`config.mk`:
```
export PLATFORM = ihp-sg13g2
export DESIGN_NAME = up_counter_tff
export DESIGN_NICKNAME = d
export VERILOG_FILES = /design/src/rtl/up_counter_tff_pkg.sv /design/src/rtl/up_counter_tff_t_ff.sv /design/src/rtl/up_counter_tff.sv
export SDC_FILE = /design/constraint.sdc
export NUM_CORES = 1
export LEC_CHECK = 0
export CAP_MARGIN = 15
export CORE_AREA = 30 30 93 96
export DETAILED_ROUTE_END_ITERATION = 12
export DIE_AREA = 0 0 123 126
export DONT_BUFFER_PORTS = 1
export GPL_ROUTABILITY_DRIVEN = 0
export MAX_ROUTING_LAYER = Metal4
export PLACE_DENSITY = 0.3
export REMOVE_ABC_BUFFERS = 1
export SYNTH_ARGS = -nofsm -noshare
export SYNTH_HDL_FRONTEND = slang
export SYNTH_SLANG_ARGS = --single-unit
```
`constraint.sdc`:
```
create_clock -name clk -period 1.3 [get_ports clk]
set_input_delay 0.26 -clock clk [delete_from_list [all_inputs] [get_ports clk]]
set_output_delay 0.26 -clock clk [all_outputs]
set_load 0.005 [all_outputs]
```
`src/rtl/up_counter_tff_pkg.sv`:
```
// up_counter_tff_pkg
//   Shared definitions for the T flip-flop counter family (up and down
//   counters). Holds the count width, the default modulus, the reset level
//   and the per-edge operation decode used by the next-state logic.
package up_counter_tff_pkg;

  localparam int       CNT_W       = 4;
  localparam int       MOD_DEFAULT = 16;
  localparam logic     RST_ACTIVE  = 1'b0;

  // Operation selected on a rising edge once reset is not active.
  typedef enum logic [1:0] {
    OP_HOLD  = 2'd0,
    OP_COUNT = 2'd1,
    OP_LOAD  = 2'd2
  } cnt_op_e;

  // Load outranks count; count outranks hold.
  function automatic cnt_op_e op_decode(input logic load, input logic en);
    cnt_op_e op;
    if (load) begin
      op = OP_LOAD;
    end else if (en) begin
      op = OP_COUNT;
    end else begin
      op = OP_HOLD;
    end
    return op;
  endfunction

endpackage

```
`src/rtl/up_counter_tff_t_ff.sv`:
```
// t_ff
//   Single T flip-flop with synchronous clear.
//   clk : rising-edge clock
//   rst : synchronous clear, active at RST_ACTIVE (low)
//   t   : toggle request
//   q   : stored bit
module t_ff
  import up_counter_tff_pkg::*;
(
  input  logic clk,
  input  logic rst,
  input  logic t,
  output logic q
);

  // Clear wins over toggle; otherwise toggle when t is high.
  always_ff @(posedge clk) begin
    if (rst == RST_ACTIVE) begin
      q <= 1'b0;
    end else if (t) begin
      q <= ~q;
    end else begin
      q <= q;
    end
  end

endmodule

```
`src/rtl/up_counter_tff.sv`:
```
// up_counter_tff
//   Synchronous modulo-MOD up counter built from four T flip-flops.
//   Pin-compatible with the T-FF down counter (individual bit outputs).
//   The modulus parameter is legal from 2 to 16; the count wraps MOD-1 -> 0.
//   clk  : rising-edge clock
//   rst  : synchronous active-low reset (highest priority)
//   en   : count enable
//   load : parallel load strobe (beats en)
//   d    : load value; values >= MOD load 0
//   Q4..Q1 : count bits, Q4 is MSB, straight from flip-flops
//   tc   : terminal count, en AND (count == MOD-1), combinational
module up_counter_tff
  import up_counter_tff_pkg::*;
#(
  parameter int MOD = MOD_DEFAULT
) (
  input  logic             clk,
  input  logic             rst,
  input  logic             en,
  input  logic             load,
  input  logic [CNT_W-1:0] d,
  output logic             Q4,
  output logic             Q3,
  output logic             Q2,
  output logic             Q1,
  output logic             tc
);

  localparam logic [CNT_W-1:0] MOD_MAX = CNT_W'(MOD - 1);

  logic [CNT_W-1:0] c_s;
  logic [CNT_W-1:0] next_c_s;
  logic [CNT_W-1:0] t_s;
  cnt_op_e          op_s;

  // Next count value; reset is not handled here, it clears inside each T-FF.
  always_comb begin
    next_c_s = c_s;
    op_s     = op_decode(load, en);
    case (op_s)
      OP_LOAD: begin
        if (d <= MOD_MAX) begin
          next_c_s = d;
        end else begin
          next_c_s = '0;
        end
      end
      OP_COUNT: begin
        // >= also sends any out-of-range code back to 0.
        if (c_s >= MOD_MAX) begin
          next_c_s = '0;
        end else begin
          next_c_s = c_s + 4'd1;
        end
      end
      OP_HOLD: begin
        next_c_s = c_s;
      end
      default: begin
        next_c_s = '0;
      end
    endcase
  end

  // A bit toggles exactly where the next count differs from the current one;
  // for MOD=16 without load this collapses to the classic en & carry chain.
  assign t_s = c_s ^ next_c_s;

  genvar i;
  generate
    for (i = 0; i < CNT_W; i++) begin : g_bit
      t_ff u_t_ff (
        .clk (clk),
        .rst (rst),
        .t   (t_s[i]),
        .q   (c_s[i])
      );
    end
  endgenerate

  assign Q4 = c_s[3];
  assign Q3 = c_s[2];
  assign Q2 = c_s[1];
  assign Q1 = c_s[0];

  // Cascade enable for the next stage; deliberately not gated by load.
  assign tc = en & (c_s == MOD_MAX);

endmodule

```
==> results of run 1 <==
## power groups by stage
stage | sequential [mW] | clock (mW) | combinational, mW
3_5_place_dp | 0.187 | 0 | 0.0161
5_1_grt | 0.186 | 0.0835 | 0.0184
4_1_cts | 0.185 | 0.0759 | 0.0163
2_1_floorplan | 0.183 | 0 | 0.0133
3_3_place_gp | 0.187 | 0 | 0.0168
6_report | 0.184 | 0.0732 | 0.0155
## worst min-delay path by stage
stage                                 start  depth (start not counted)  slack (ns)                end
after CTS                               rst                          2        0.21  g_bit[2].u_t_ff.q
final                                   rst                          1        0.21  g_bit[0].u_t_ff.q
after floorplan           g_bit[3].u_t_ff.q                          2        0.34  g_bit[3].u_t_ff.q
after detailed placement                rst                          2        0.36  g_bit[2].u_t_ff.q
after global routing                    rst                          1        0.21  g_bit[0].u_t_ff.q
after global placement                  rst                          2        0.36  g_bit[2].u_t_ff.q
## placed cells by master, fill, tap and decap left out
master	count
xor2_1	2
and4_1	1
tiehi	4
a21oi_1	3
xnor2_1	2
o21ai_1	4
and2_1	2
inv_1	1
dfrbpq_1	4
nand2_1	2
nand3_1	1
buf_2	3
## routing by layer
layer / global-route usage, % / share of wire (%) / up-vias
Metal1: - / - / 91
Metal2: 2.15 / 38 / 64
Metal3: 1.96 / 62 / 0
Metal4: 0 / 0 / 0
Metal5: - / 0 / -
## cell families (layout without fill, tap and decap cells)
family                    after synthesis  after routing
and+or+nand+nor                         6              6
DFF                                     4              4
other                                   1              4
xor gates and xnor gates                4              4
AOI/OAI and AO/OA                       7              7
buffers and inverters                   1              4
## synth_stat cells, drive strengths merged
master	count
and4	1
inv	1
nand3	1
dfrbpq	4
nand2	2
a21oi	3
and2	2
o21ai	4
tiehi	1
xnor2	2
xor2	2
## layout make-up
cell class	count	area, um^2	share of cell area [%]
Tie cell	4	29.0	6.67
Inverter	1	5.44	1.25
Clock buffer	3	27.2	6.25
Multi-Input combinational cell	17	178	40.8
Sequential cell	4	196	45.0
## critical path, cell delays in order (launching register included)
cell and delay [ns]:
dfrbpq_1 0.24, and4_1 0.20, and2_1 0.12
==> key figures, run 1 <==
Power and ir drop
  – Sw Ratio: 15.9%
  – Logic pwr share: 5.7%
  – Clock power share: 26.9%
  – P_sw: 0.0434 mW
  – Sequential share of power: 67.5%
  – Largest vdd supply drop: 1.40 mV
  – Power Internal: 0.229 mW
  – Leak: 222 nW
  – Overall Power: 0.273 mW
  – P per Cell Area: 626 nW/um^2

Setup path
  – CP required: 1.04 ns
  – Crit path to: tc
  – Worst r2r path cells: 3
  – Launch point of the critical path: g_bit[0].u_t_ff.q
  – Worst path arrival time: 0.68 ns
  – Setup crit end kind: primary output
  – Crit Path Max Fanout: 5
  – Crit Path Category: reg -> out
  – Register-to-register setup slack: 0.58 ns
  – Reg2reg end: g_bit[3].u_t_ff.q
  – FF-to-FF Start: g_bit[0].u_t_ff.q
  – Startpoint types: register

Placed design
  – Dpl cell area: 408 um^2
  – Setup WS pre-CTS: 0.471 ns
  – Placed insts: 26
  – Port bufs: 0

Clocking
  – CTS tree: done
  – Hold-fix buffers at CTS: 0
  – Worst-Skew Late Latency: 0.13 ns
  – Inserted Clock Buffers: 3
  – Clk slew on worst S/H paths: 0.03 ns
  – Clk sink count: 4
  – H-tree lvl count: 1
  – Root buffer cell: buf_2
  – Maximum clock insertion buffer count: 2
  – Post-CTS Setup Inserts: 0
  – CTS resizes: 0

Detailed routing
  – Drt pass-1 iters: 2
  – Via Count: 155
  – Residual DRC: 0
  – Starting DRT DRC Count: 2
  – Antenna viol nets, final: 0
  – Routed WL: 1010 um
  – Routed wire per std cell: 34.7 um
  – Metal3 wire len: 621 um
  – Metal2 WL: 386 um
  – Number of vias per cell: 5.34
  – Metal4 routed WL: 0 um

STA
  – Worst Hold Slack: 0.214 ns
  – TNS Setup: 0 ns
  – Final Hold Fails: 0
  – Final Slew Violations: 0
  – Worst slew margin: 95.3%
  – Setup violators final: 0
  – Final Critical Period: 0.942 ns
  – Final setup margin: 0.358 ns
  – Slew @ Worst Pin: 0.118 ns
  – Max-fanout violation count: 0
  – Final worst-path cycle share: 72.4%
  – F_max: 1060 MHz
  – Clk_skew: 0.000252 ns
  – RSZ-0062 raised after global routing: false

Synth
  – Sequential area share after synthesis: 50.7%
  – Synth Register Bits: 4
  – Synth unique cells: 11
  – Synth top area cells: dfrbpq_1 51%, o21ai_1 9.4%, xnor2_1 7.5%
  – Post-synthesis mux area share: 0%
  – Synthesized-area fraction occupied by and/or/nand/nor cells: 14.6%
  – Post-synthesis cell area: 386 um^2
  – Post-synth top area share: 50.7%
  – Mean area per synthesized cell: 16.8 um^2
  – Synth Instances: 23
  – Area fraction in compound gates after synthesis: 16.4%
  – Xor/xnor cell area share of the yosys netlist: 15.0%
  – Top cell type by total area after synthesis: dfrbpq_1
  – Main combinational cell family by area after synthesis: compound AO/OA/AOI/OAI gates
  – Ys Warns: 1

Global routing
  – GRT overflow: 0
  – Largest net degree at the start of global routing: 7
  – Antenna violations before repair: 0
  – Tot GR Track Use: 1.43%
  – First-pass GRT wire length: 1400 um
  – Vias in the first global route: 182

Worst hold path
  – Worst hold path class: in -> reg

Floorplan
  – Die X: 123 um
  – # IOs: 13
  – Initial Util: 9.64%
  – Die Y: 126 um
  – Tap Cells: 0
  – Num rows: 17
  – Core area: 4010 um^2
  – Die area: 15,500 um^2

Layout
  – Fin cells: 29
  – Diode count: 0
  – Max reg flops: 4
  – Share of cells above drive strength 1: 10.3%
  – Fillers: 312
  – Most flop-heavy register: g_bit.u_t_ff.q
  – Post-layout util: 10.9%
  – Design area: 435 um^2
  – Biggest regs: g_bit.u_t_ff.q x4
  – Area Overhead vs Synth: 12.7%
  – Layout Nets: 39

Outcome
  – Status: complete, no violations

Flow run
  – Max Cap Viol: 0
Power figures use the tool's default switching activity.
==> inputs of run 2 (changes only) <==
==> constraint.sdc (replaced) <==
create_clock -name clk -period 0.8 [get_ports clk]
set_input_delay 0.16 -clock clk [delete_from_list [all_inputs] [get_ports clk]]
set_output_delay 0.16 -clock clk [all_outputs]
set_load 0.005 [all_outputs]
==> run 2 against run 1 <==
Global-route usage up 0.063 points. Clock skew about the same. Via count up 26%. Register-to-register slack worse by 0.51 ns. Clock power up 65%. Total power up 68%. Non-clock buffer count up 9. Largest cell class unchanged.
==> key figures, run 2 (synthesis results as in run 1) <==
Outcome
  – Status: complete, no violations

Clocking
  – Root buffer cell: buf_2
  – Worst-Skew Late Latency: 0.14 ns
  – CTS tree: done
  – Clk sink count: 4
  – Clk slew on worst S/H paths: 0.03 ns
  – Hold-fix buffers at CTS: 0
  – H-tree lvl count: 1
  – Maximum clock insertion buffer count: 2
  – Inserted Clock Buffers: 3

Setup path
  – Worst path arrival time: 0.60 ns
  – Worst r2r path cells: 5
  – Crit Path Category: reg -> out
  – Setup crit end kind: primary output
  – Reg2reg end: g_bit[2].u_t_ff.q
  – Crit Path Max Fanout: 3
  – Startpoint types: register
  – CP required: 0.64 ns
  – FF-to-FF Start: g_bit[0].u_t_ff.q
  – Register-to-register setup slack: 0.07 ns

Floorplan
  – Core area: 4010 um^2
  – Die X: 123 um
  – Num rows: 17
  – Tap Cells: 0
  – Die area: 15,500 um^2
  – Initial Util: 9.64%
  – # IOs: 13
  – Die Y: 126 um

STA
  – Setup violators final: 0
  – Final Slew Violations: 0
  – Final worst-path cycle share: 95.0%
  – F_max: 1320 MHz
  – Final Hold Fails: 0
  – Max-fanout violation count: 0
  – Slew @ Worst Pin: 0.108 ns
  – Clk_skew: 0.000680 ns
  – RSZ-0062 raised after global routing: true
  – Final Critical Period: 0.760 ns
  – Worst slew margin: 95.7%
  – Worst Hold Slack: 0.108 ns

Flow run
  – Max Cap Viol: 0

Global routing
  – Vias in the first global route: 215
  – Largest net degree at the start of global routing: 7
  – First-pass GRT wire length: 1490 um
  – Antenna violations before repair: 0
  – GRT overflow: 0
  – Tot GR Track Use: 1.49%

Layout
  – Diode count: 0
  – Layout Nets: 48
  – Fin cells: 38
  – Leading cell types in the layout, fill and taps excluded: 9 x buf_1, 4 x o21ai_1, 4 x tiehi
  – Biggest regs: g_bit.u_t_ff.q x4
  – Area Overhead vs Synth: 30.5%
  – Commonest non-fill, non-tap cell in the layout: buf_1
  – Most flop-heavy register: g_bit.u_t_ff.q
  – Share of cells above drive strength 1: 13.2%
  – Max reg flops: 4
  – Post-layout util: 12.6%

Placed design
  – Port bufs: 0
  – Placed insts: 29

Detailed routing
  – Starting DRT DRC Count: 4
  – Metal4 routed WL: 0 um
  – Via Count: 196
  – Drt pass-1 iters: 2
  – Number of vias per cell: 5.16
  – Metal2 WL: 440 um
  – Residual DRC: 0
  – Antenna viol nets, final: 0
  – Metal3 wire len: 658 um
  – Routed wire per std cell: 28.9 um
  – Routed WL: 1100 um

Power and ir drop
  – Leak: 217 nW
  – P per Cell Area: 911 nW/um^2
  – Largest vdd supply drop: 2.41 mV

Worst hold path
  – Worst hold path class: in -> reg
  – Hold EP: g_bit[0].u_t_ff.q
  – WHS Path Cells: 1
  – Beginning of the worst hold path: rst
==> run 2: changes by cell type in the layout (fill, tap and decap cells not counted), sizes merged <==
cell | previous run | this run
buf | 3 | 12
==> run 2: worst max-delay path: stages, from the launching register on <==
cell      delay, ns
dfrbpq_2       0.19
and4_1         0.16
and2_2         0.12
==> run 2: worst max-delay path by stage <==
stage / startpoint / to / cells past startpoint
2_1_floorplan: g_bit[0].u_t_ff.q / g_bit[3].u_t_ff.q / 3
3_3_place_gp: g_bit[0].u_t_ff.q / tc / 2
3_5_place_dp: g_bit[0].u_t_ff.q / g_bit[3].u_t_ff.q / 3
4_1_cts: g_bit[0].u_t_ff.q / tc / 2
5_1_grt: g_bit[2].u_t_ff.q / tc / 2
6_report: g_bit[0].u_t_ff.q / tc / 2
==> run 2: where the power goes <==
group | switching [mW] | total [mW] | internal [mW]
Sequential | 0.00620 | 0.294 | 0.288
Combinational | 0.0229 | 0.0438 | 0.0209
Clock | 0.0480 | 0.121 | 0.0730
==> run 2: timing repair <==
action,CTS,global route
endpoints found under the setup margin,1,1
setup buffers,1,5
hold endpoints to repair,0,0
gates resized for setup,2,0
pin swaps,1,1
==> run 2: layout make-up <==
class | count | area [um^2]
sequential | 4 | 198
fill | 313 | 3510
multi-input combinational | 17 | 180
timing repair buffer | 9 | 65.3
tie | 4 | 29.0
inverter | 1 | 5.44
clock buffer | 3 | 27.2
==> run 2: per-stage QoR <==
stage / cell area, um^2 / TNS, ns / total power, mW / worst slack, ns
2_1_floorplan: 408 / 0 / 0.319 / 0.144
3_3_place_gp: 430 / 0 / 0.335 / 0.0982
3_5_place_dp: 430 / 0 / 0.334 / 0.0831
4_1_cts: 468 / 0 / 0.458 / 0.0126
5_1_grt: 504 / -0.0114 / 0.486 / -0.0114
6_report: 504 / 0 / 0.459 / 0.0396
==> run 2: routing by layer <==
layer	global-route usage, %	share of wire, %
Metal3	2.05	60
Metal2	2.24	40
Metal5	-	0
Metal4	0	0
==> inputs of run 3 (changes only) <==
--- a/config.mk
+++ b/config.mk
@@ -5,6 +5,7 @@
 export SDC_FILE = /design/constraint.sdc
 export NUM_CORES = 1
 export LEC_CHECK = 0
+export ABC_AREA = 1
 export CAP_MARGIN = 15
 export CORE_AREA = 30 30 93 96
 export DETAILED_ROUTE_END_ITERATION = 12
@@ -12,7 +13,7 @@
 export DONT_BUFFER_PORTS = 1
 export GPL_ROUTABILITY_DRIVEN = 0
 export MAX_ROUTING_LAYER = Metal4
-export PLACE_DENSITY = 0.3
+export PLACE_DENSITY = 0.33
 export REMOVE_ABC_BUFFERS = 1
 export SYNTH_ARGS = -nofsm -noshare
 export SYNTH_HDL_FRONTEND = slang
==> constraint.sdc (replaced) <==
create_clock -name clk -period 0.8 [get_ports clk]
set_input_delay 0.16 -clock clk [delete_from_list [all_inputs] [get_ports clk]]
set_output_delay 0.16 -clock clk [all_outputs]
set_load 0.02 [all_outputs]
==> run 3 against run 2 <==
Total power rose by 4.0%. Setup slack improved by 0.014 ns. Utilization rose by 1.9 points. Die area did not move. Via count rose by 31%. Register-to-register slack improved by 0.03 ns. Combinational power rose by 22%. Non-clock buffer count fell by 3. Routed wire length rose by 21%. Largest cell class is now multi-input combinational cells.
==> key figures, run 3 <==
Outcome
  – Status: complete, no violations

Setup path
  – Crit-path cells: nand2_2 > nor2b_2 > and2_2
  – CP required: 0.64 ns
  – Register-to-register setup slack: 0.10 ns
  – Reg2reg end: g_bit[3].u_t_ff.q
  – Setup crit end kind: primary output
  – Startpoint types: register
  – Crit path largest cell delay: 0.20 ns
  – CP max-delay cell: dfrbpq_2
  – FF-to-FF Start: g_bit[1].u_t_ff.q
  – Crit Path Max Fanout: 3
  – Worst path arrival time: 0.59 ns
  – Worst r2r path cells: 6
  – Crit Path Category: reg -> out

Layout
  – Area Overhead vs Synth: 15.1%
  – Multi-input logic area: 252 um^2
  – Register area: 201 um^2
  – Most flop-heavy register: g_bit.u_t_ff.q
  – Fin cells: 51
  – Fillers: 316
  – Diode count: 0
  – Leading cell types in the layout, fill and taps excluded: 9 x nand2_1, 6 x buf_1, 5 x inv_1
  – Share of cells above drive strength 1: 21.6%
  – Post-layout util: 14.5%
  – Max reg flops: 4
  – Commonest non-fill, non-tap cell in the layout: nand2_1
  – Design area: 581 um^2
  – Layout Nets: 61
  – Biggest regs: g_bit.u_t_ff.q x4

Clocking
  – CTS tree: done
  – Inserted Clock Buffers: 3
  – H-tree lvl count: 1
  – Clk slew on worst S/H paths: 0.03 ns
  – Maximum clock insertion buffer count: 2
  – Root buffer cell: buf_2
  – Hold-fix buffers at CTS: 0
  – Clk sink count: 4
  – Worst-Skew Late Latency: 0.14 ns

Synth
  – Post-synth top area share: 38.8%
  – Xor/xnor cell area share of the yosys netlist: 0%
  – Post-synthesis mux area share: 0%
  – Mean area per synthesized cell: 12.6 um^2
  – Synth top area cells: dfrbpq_1 39%, nand2_1 13%, nor2_1 5.8%
  – Main combinational cell family by area after synthesis: simple AND/OR/NAND/NOR gates
  – Area fraction in compound gates after synthesis: 7.19%
  – Sequential area share after synthesis: 38.8%
  – Synth Flop Type: dfrbpq_1
  – Synth unique cells: 14
  – Synth cell count leaders: 9 x nand2_1, 5 x inv_1, 4 x dfrbpq_1, 4 x nor2_1
  – Synth Instances: 40
  – Ys Warns: 1
  – Synth Register Bits: 4
  – Post-synthesis cell area: 504 um^2
  – Synthesized-area fraction occupied by and/or/nand/nor cells: 42.4%
  – Top-count cell post-synth: nand2_1
  – Top cell type by total area after synthesis: dfrbpq_1

Floorplan
  – Die area: 15,500 um^2
  – # IOs: 13
  – Num rows: 17
  – Die X: 123 um
  – Initial Util: 12.6%
  – Tap Cells: 0
  – Die Y: 126 um
  – Core area: 4010 um^2

STA
  – TNS Setup: 0 ns
  – F_max: 1340 MHz
  – Final setup margin: 0.0541 ns
  – Clk_skew: 0.00228 ns
  – Worst slew margin: 94.8%
  – Max-fanout violation count: 0
  – Final Slew Violations: 0
  – Setup violators final: 0
  – Final Hold Fails: 0
  – Final worst-path cycle share: 93.2%
  – Slew @ Worst Pin: 0.131 ns
  – RSZ-0062 raised after global routing: true
  – Final Critical Period: 0.746 ns

Placed design
  – Placed insts: 46
  – Setup WS pre-CTS: 0.117 ns
  – Port bufs: 0
  – Dpl hpwl: 1100 um
  – Dpl cell area: 532 um^2

Global routing
  – Vias in the first global route: 286
  – Antenna violations before repair: 0
  – Largest net degree at the start of global routing: 12
  – GRT overflow: 0
  – First-pass GRT wire length: 1980 um
  – Tot GR Track Use: 1.87%

Detailed routing
  – Residual DRC: 0
  – Number of vias per cell: 5.04
  – Routed WL: 1330 um
  – Routed wire per std cell: 26.1 um
  – Via Count: 257
  – Starting DRT DRC Count: 6
  – Antenna viol nets, final: 0
  – Drt pass-1 iters: 2

Worst hold path
  – Beginning of the worst hold path: rst
  – WHS Path Cells: 2
  – Worst hold path class: in -> reg
  – Hold EP: g_bit[3].u_t_ff.q

Power and ir drop
  – P per Cell Area: 823 nW/um^2
  – Leak: 211 nW
  – Sw Ratio: 19.1%
  – Sequential share of power: 62.0%
  – Power Internal: 0.386 mW
  – Largest vdd supply drop: 2.85 mV
  – P_sw: 0.0914 mW
  – Clock power share: 26.8%
  – Logic pwr share: 11.2%

Flow run
  – Max Cap Viol: 0
-- run 3: cell types whose count changed after synthesis, moves of 3 or more --
cell and change:
nand2_1 +7, inv_1 +4, nor3_1 +3, nor2b_1 +3, nor2_1 +4
-- run 3: critical path: cells and delay by family (launching register included) --
family,cells,cell delay (ns)
simple gates,3,0.25
flops,1,0.20
-- run 3: cell type report --
class,instances,share of cell area (%)
flip-flops and latches,4,34.7
tie cells,4,5.00
clock buffers,3,4.69
inverters,5,4.69
repair buffers,6,7.50
multi-input cells,29,43.4
-- run 3: per-stage QoR --
stage	power (mW)	hold slack [ns]
final	0.478	0.104
after global routing	0.507	0.103
after CTS	0.484	0.100
after detailed placement	0.349	0.254
after global placement	0.349	0.256
after floorplan	0.334	0.246
-- run 3: cell families after synthesis --
| group | count (synthesis) |
|---|---|
| flops | 4 |
| other cells | 1 |
| buf+inv | 6 |
| simple gates | 25 |
| compound gates | 4 |
-- run 3: repair_timing --
| action | in CTS | in global routing |
|---|---|---|
| endpoints found under the setup margin | 1 | 2 |
| pin swaps | 1 | 1 |
| gates resized for setup | 2 | 2 |
| setup buffers | 1 | 1 |
-- run 3: power groups by stage --
| stage | Sequential [mW] | Combinational (mW) | Clock [mW] |
|---|---|---|---|
| floorplan | 0.303 | 0.0308 | 0 |
| global placement | 0.296 | 0.0534 | 0 |
| detailed placement | 0.296 | 0.0529 | 0 |
| CTS | 0.294 | 0.0535 | 0.136 |
| global route | 0.298 | 0.0618 | 0.147 |
| finish | 0.296 | 0.0534 | 0.128 |
-- run 3: worst max path at each step --
stage | cells past startpoint | slack (ns) | end | start
2_1_floorplan | 3 | 0.10 | tc | g_bit[0].u_t_ff.q
3_3_place_gp | 3 | 0.12 | tc | g_bit[1].u_t_ff.q
3_5_place_dp | 3 | 0.12 | tc | g_bit[1].u_t_ff.q
4_1_cts | 2 | 0.01 | tc | g_bit[2].u_t_ff.q
5_1_grt | 3 | -0.01 | tc | g_bit[0].u_t_ff.q
6_report | 3 | 0.05 | tc | g_bit[1].u_t_ff.q
-- run 3: per-layer routing --
metal	up-vias	global-route usage [%]	wire, um
Metal2	114	3.23	624
Metal1	143	-	-
Metal5	-	-	0
Metal4	0	0	0
Metal3	0	2.25	706
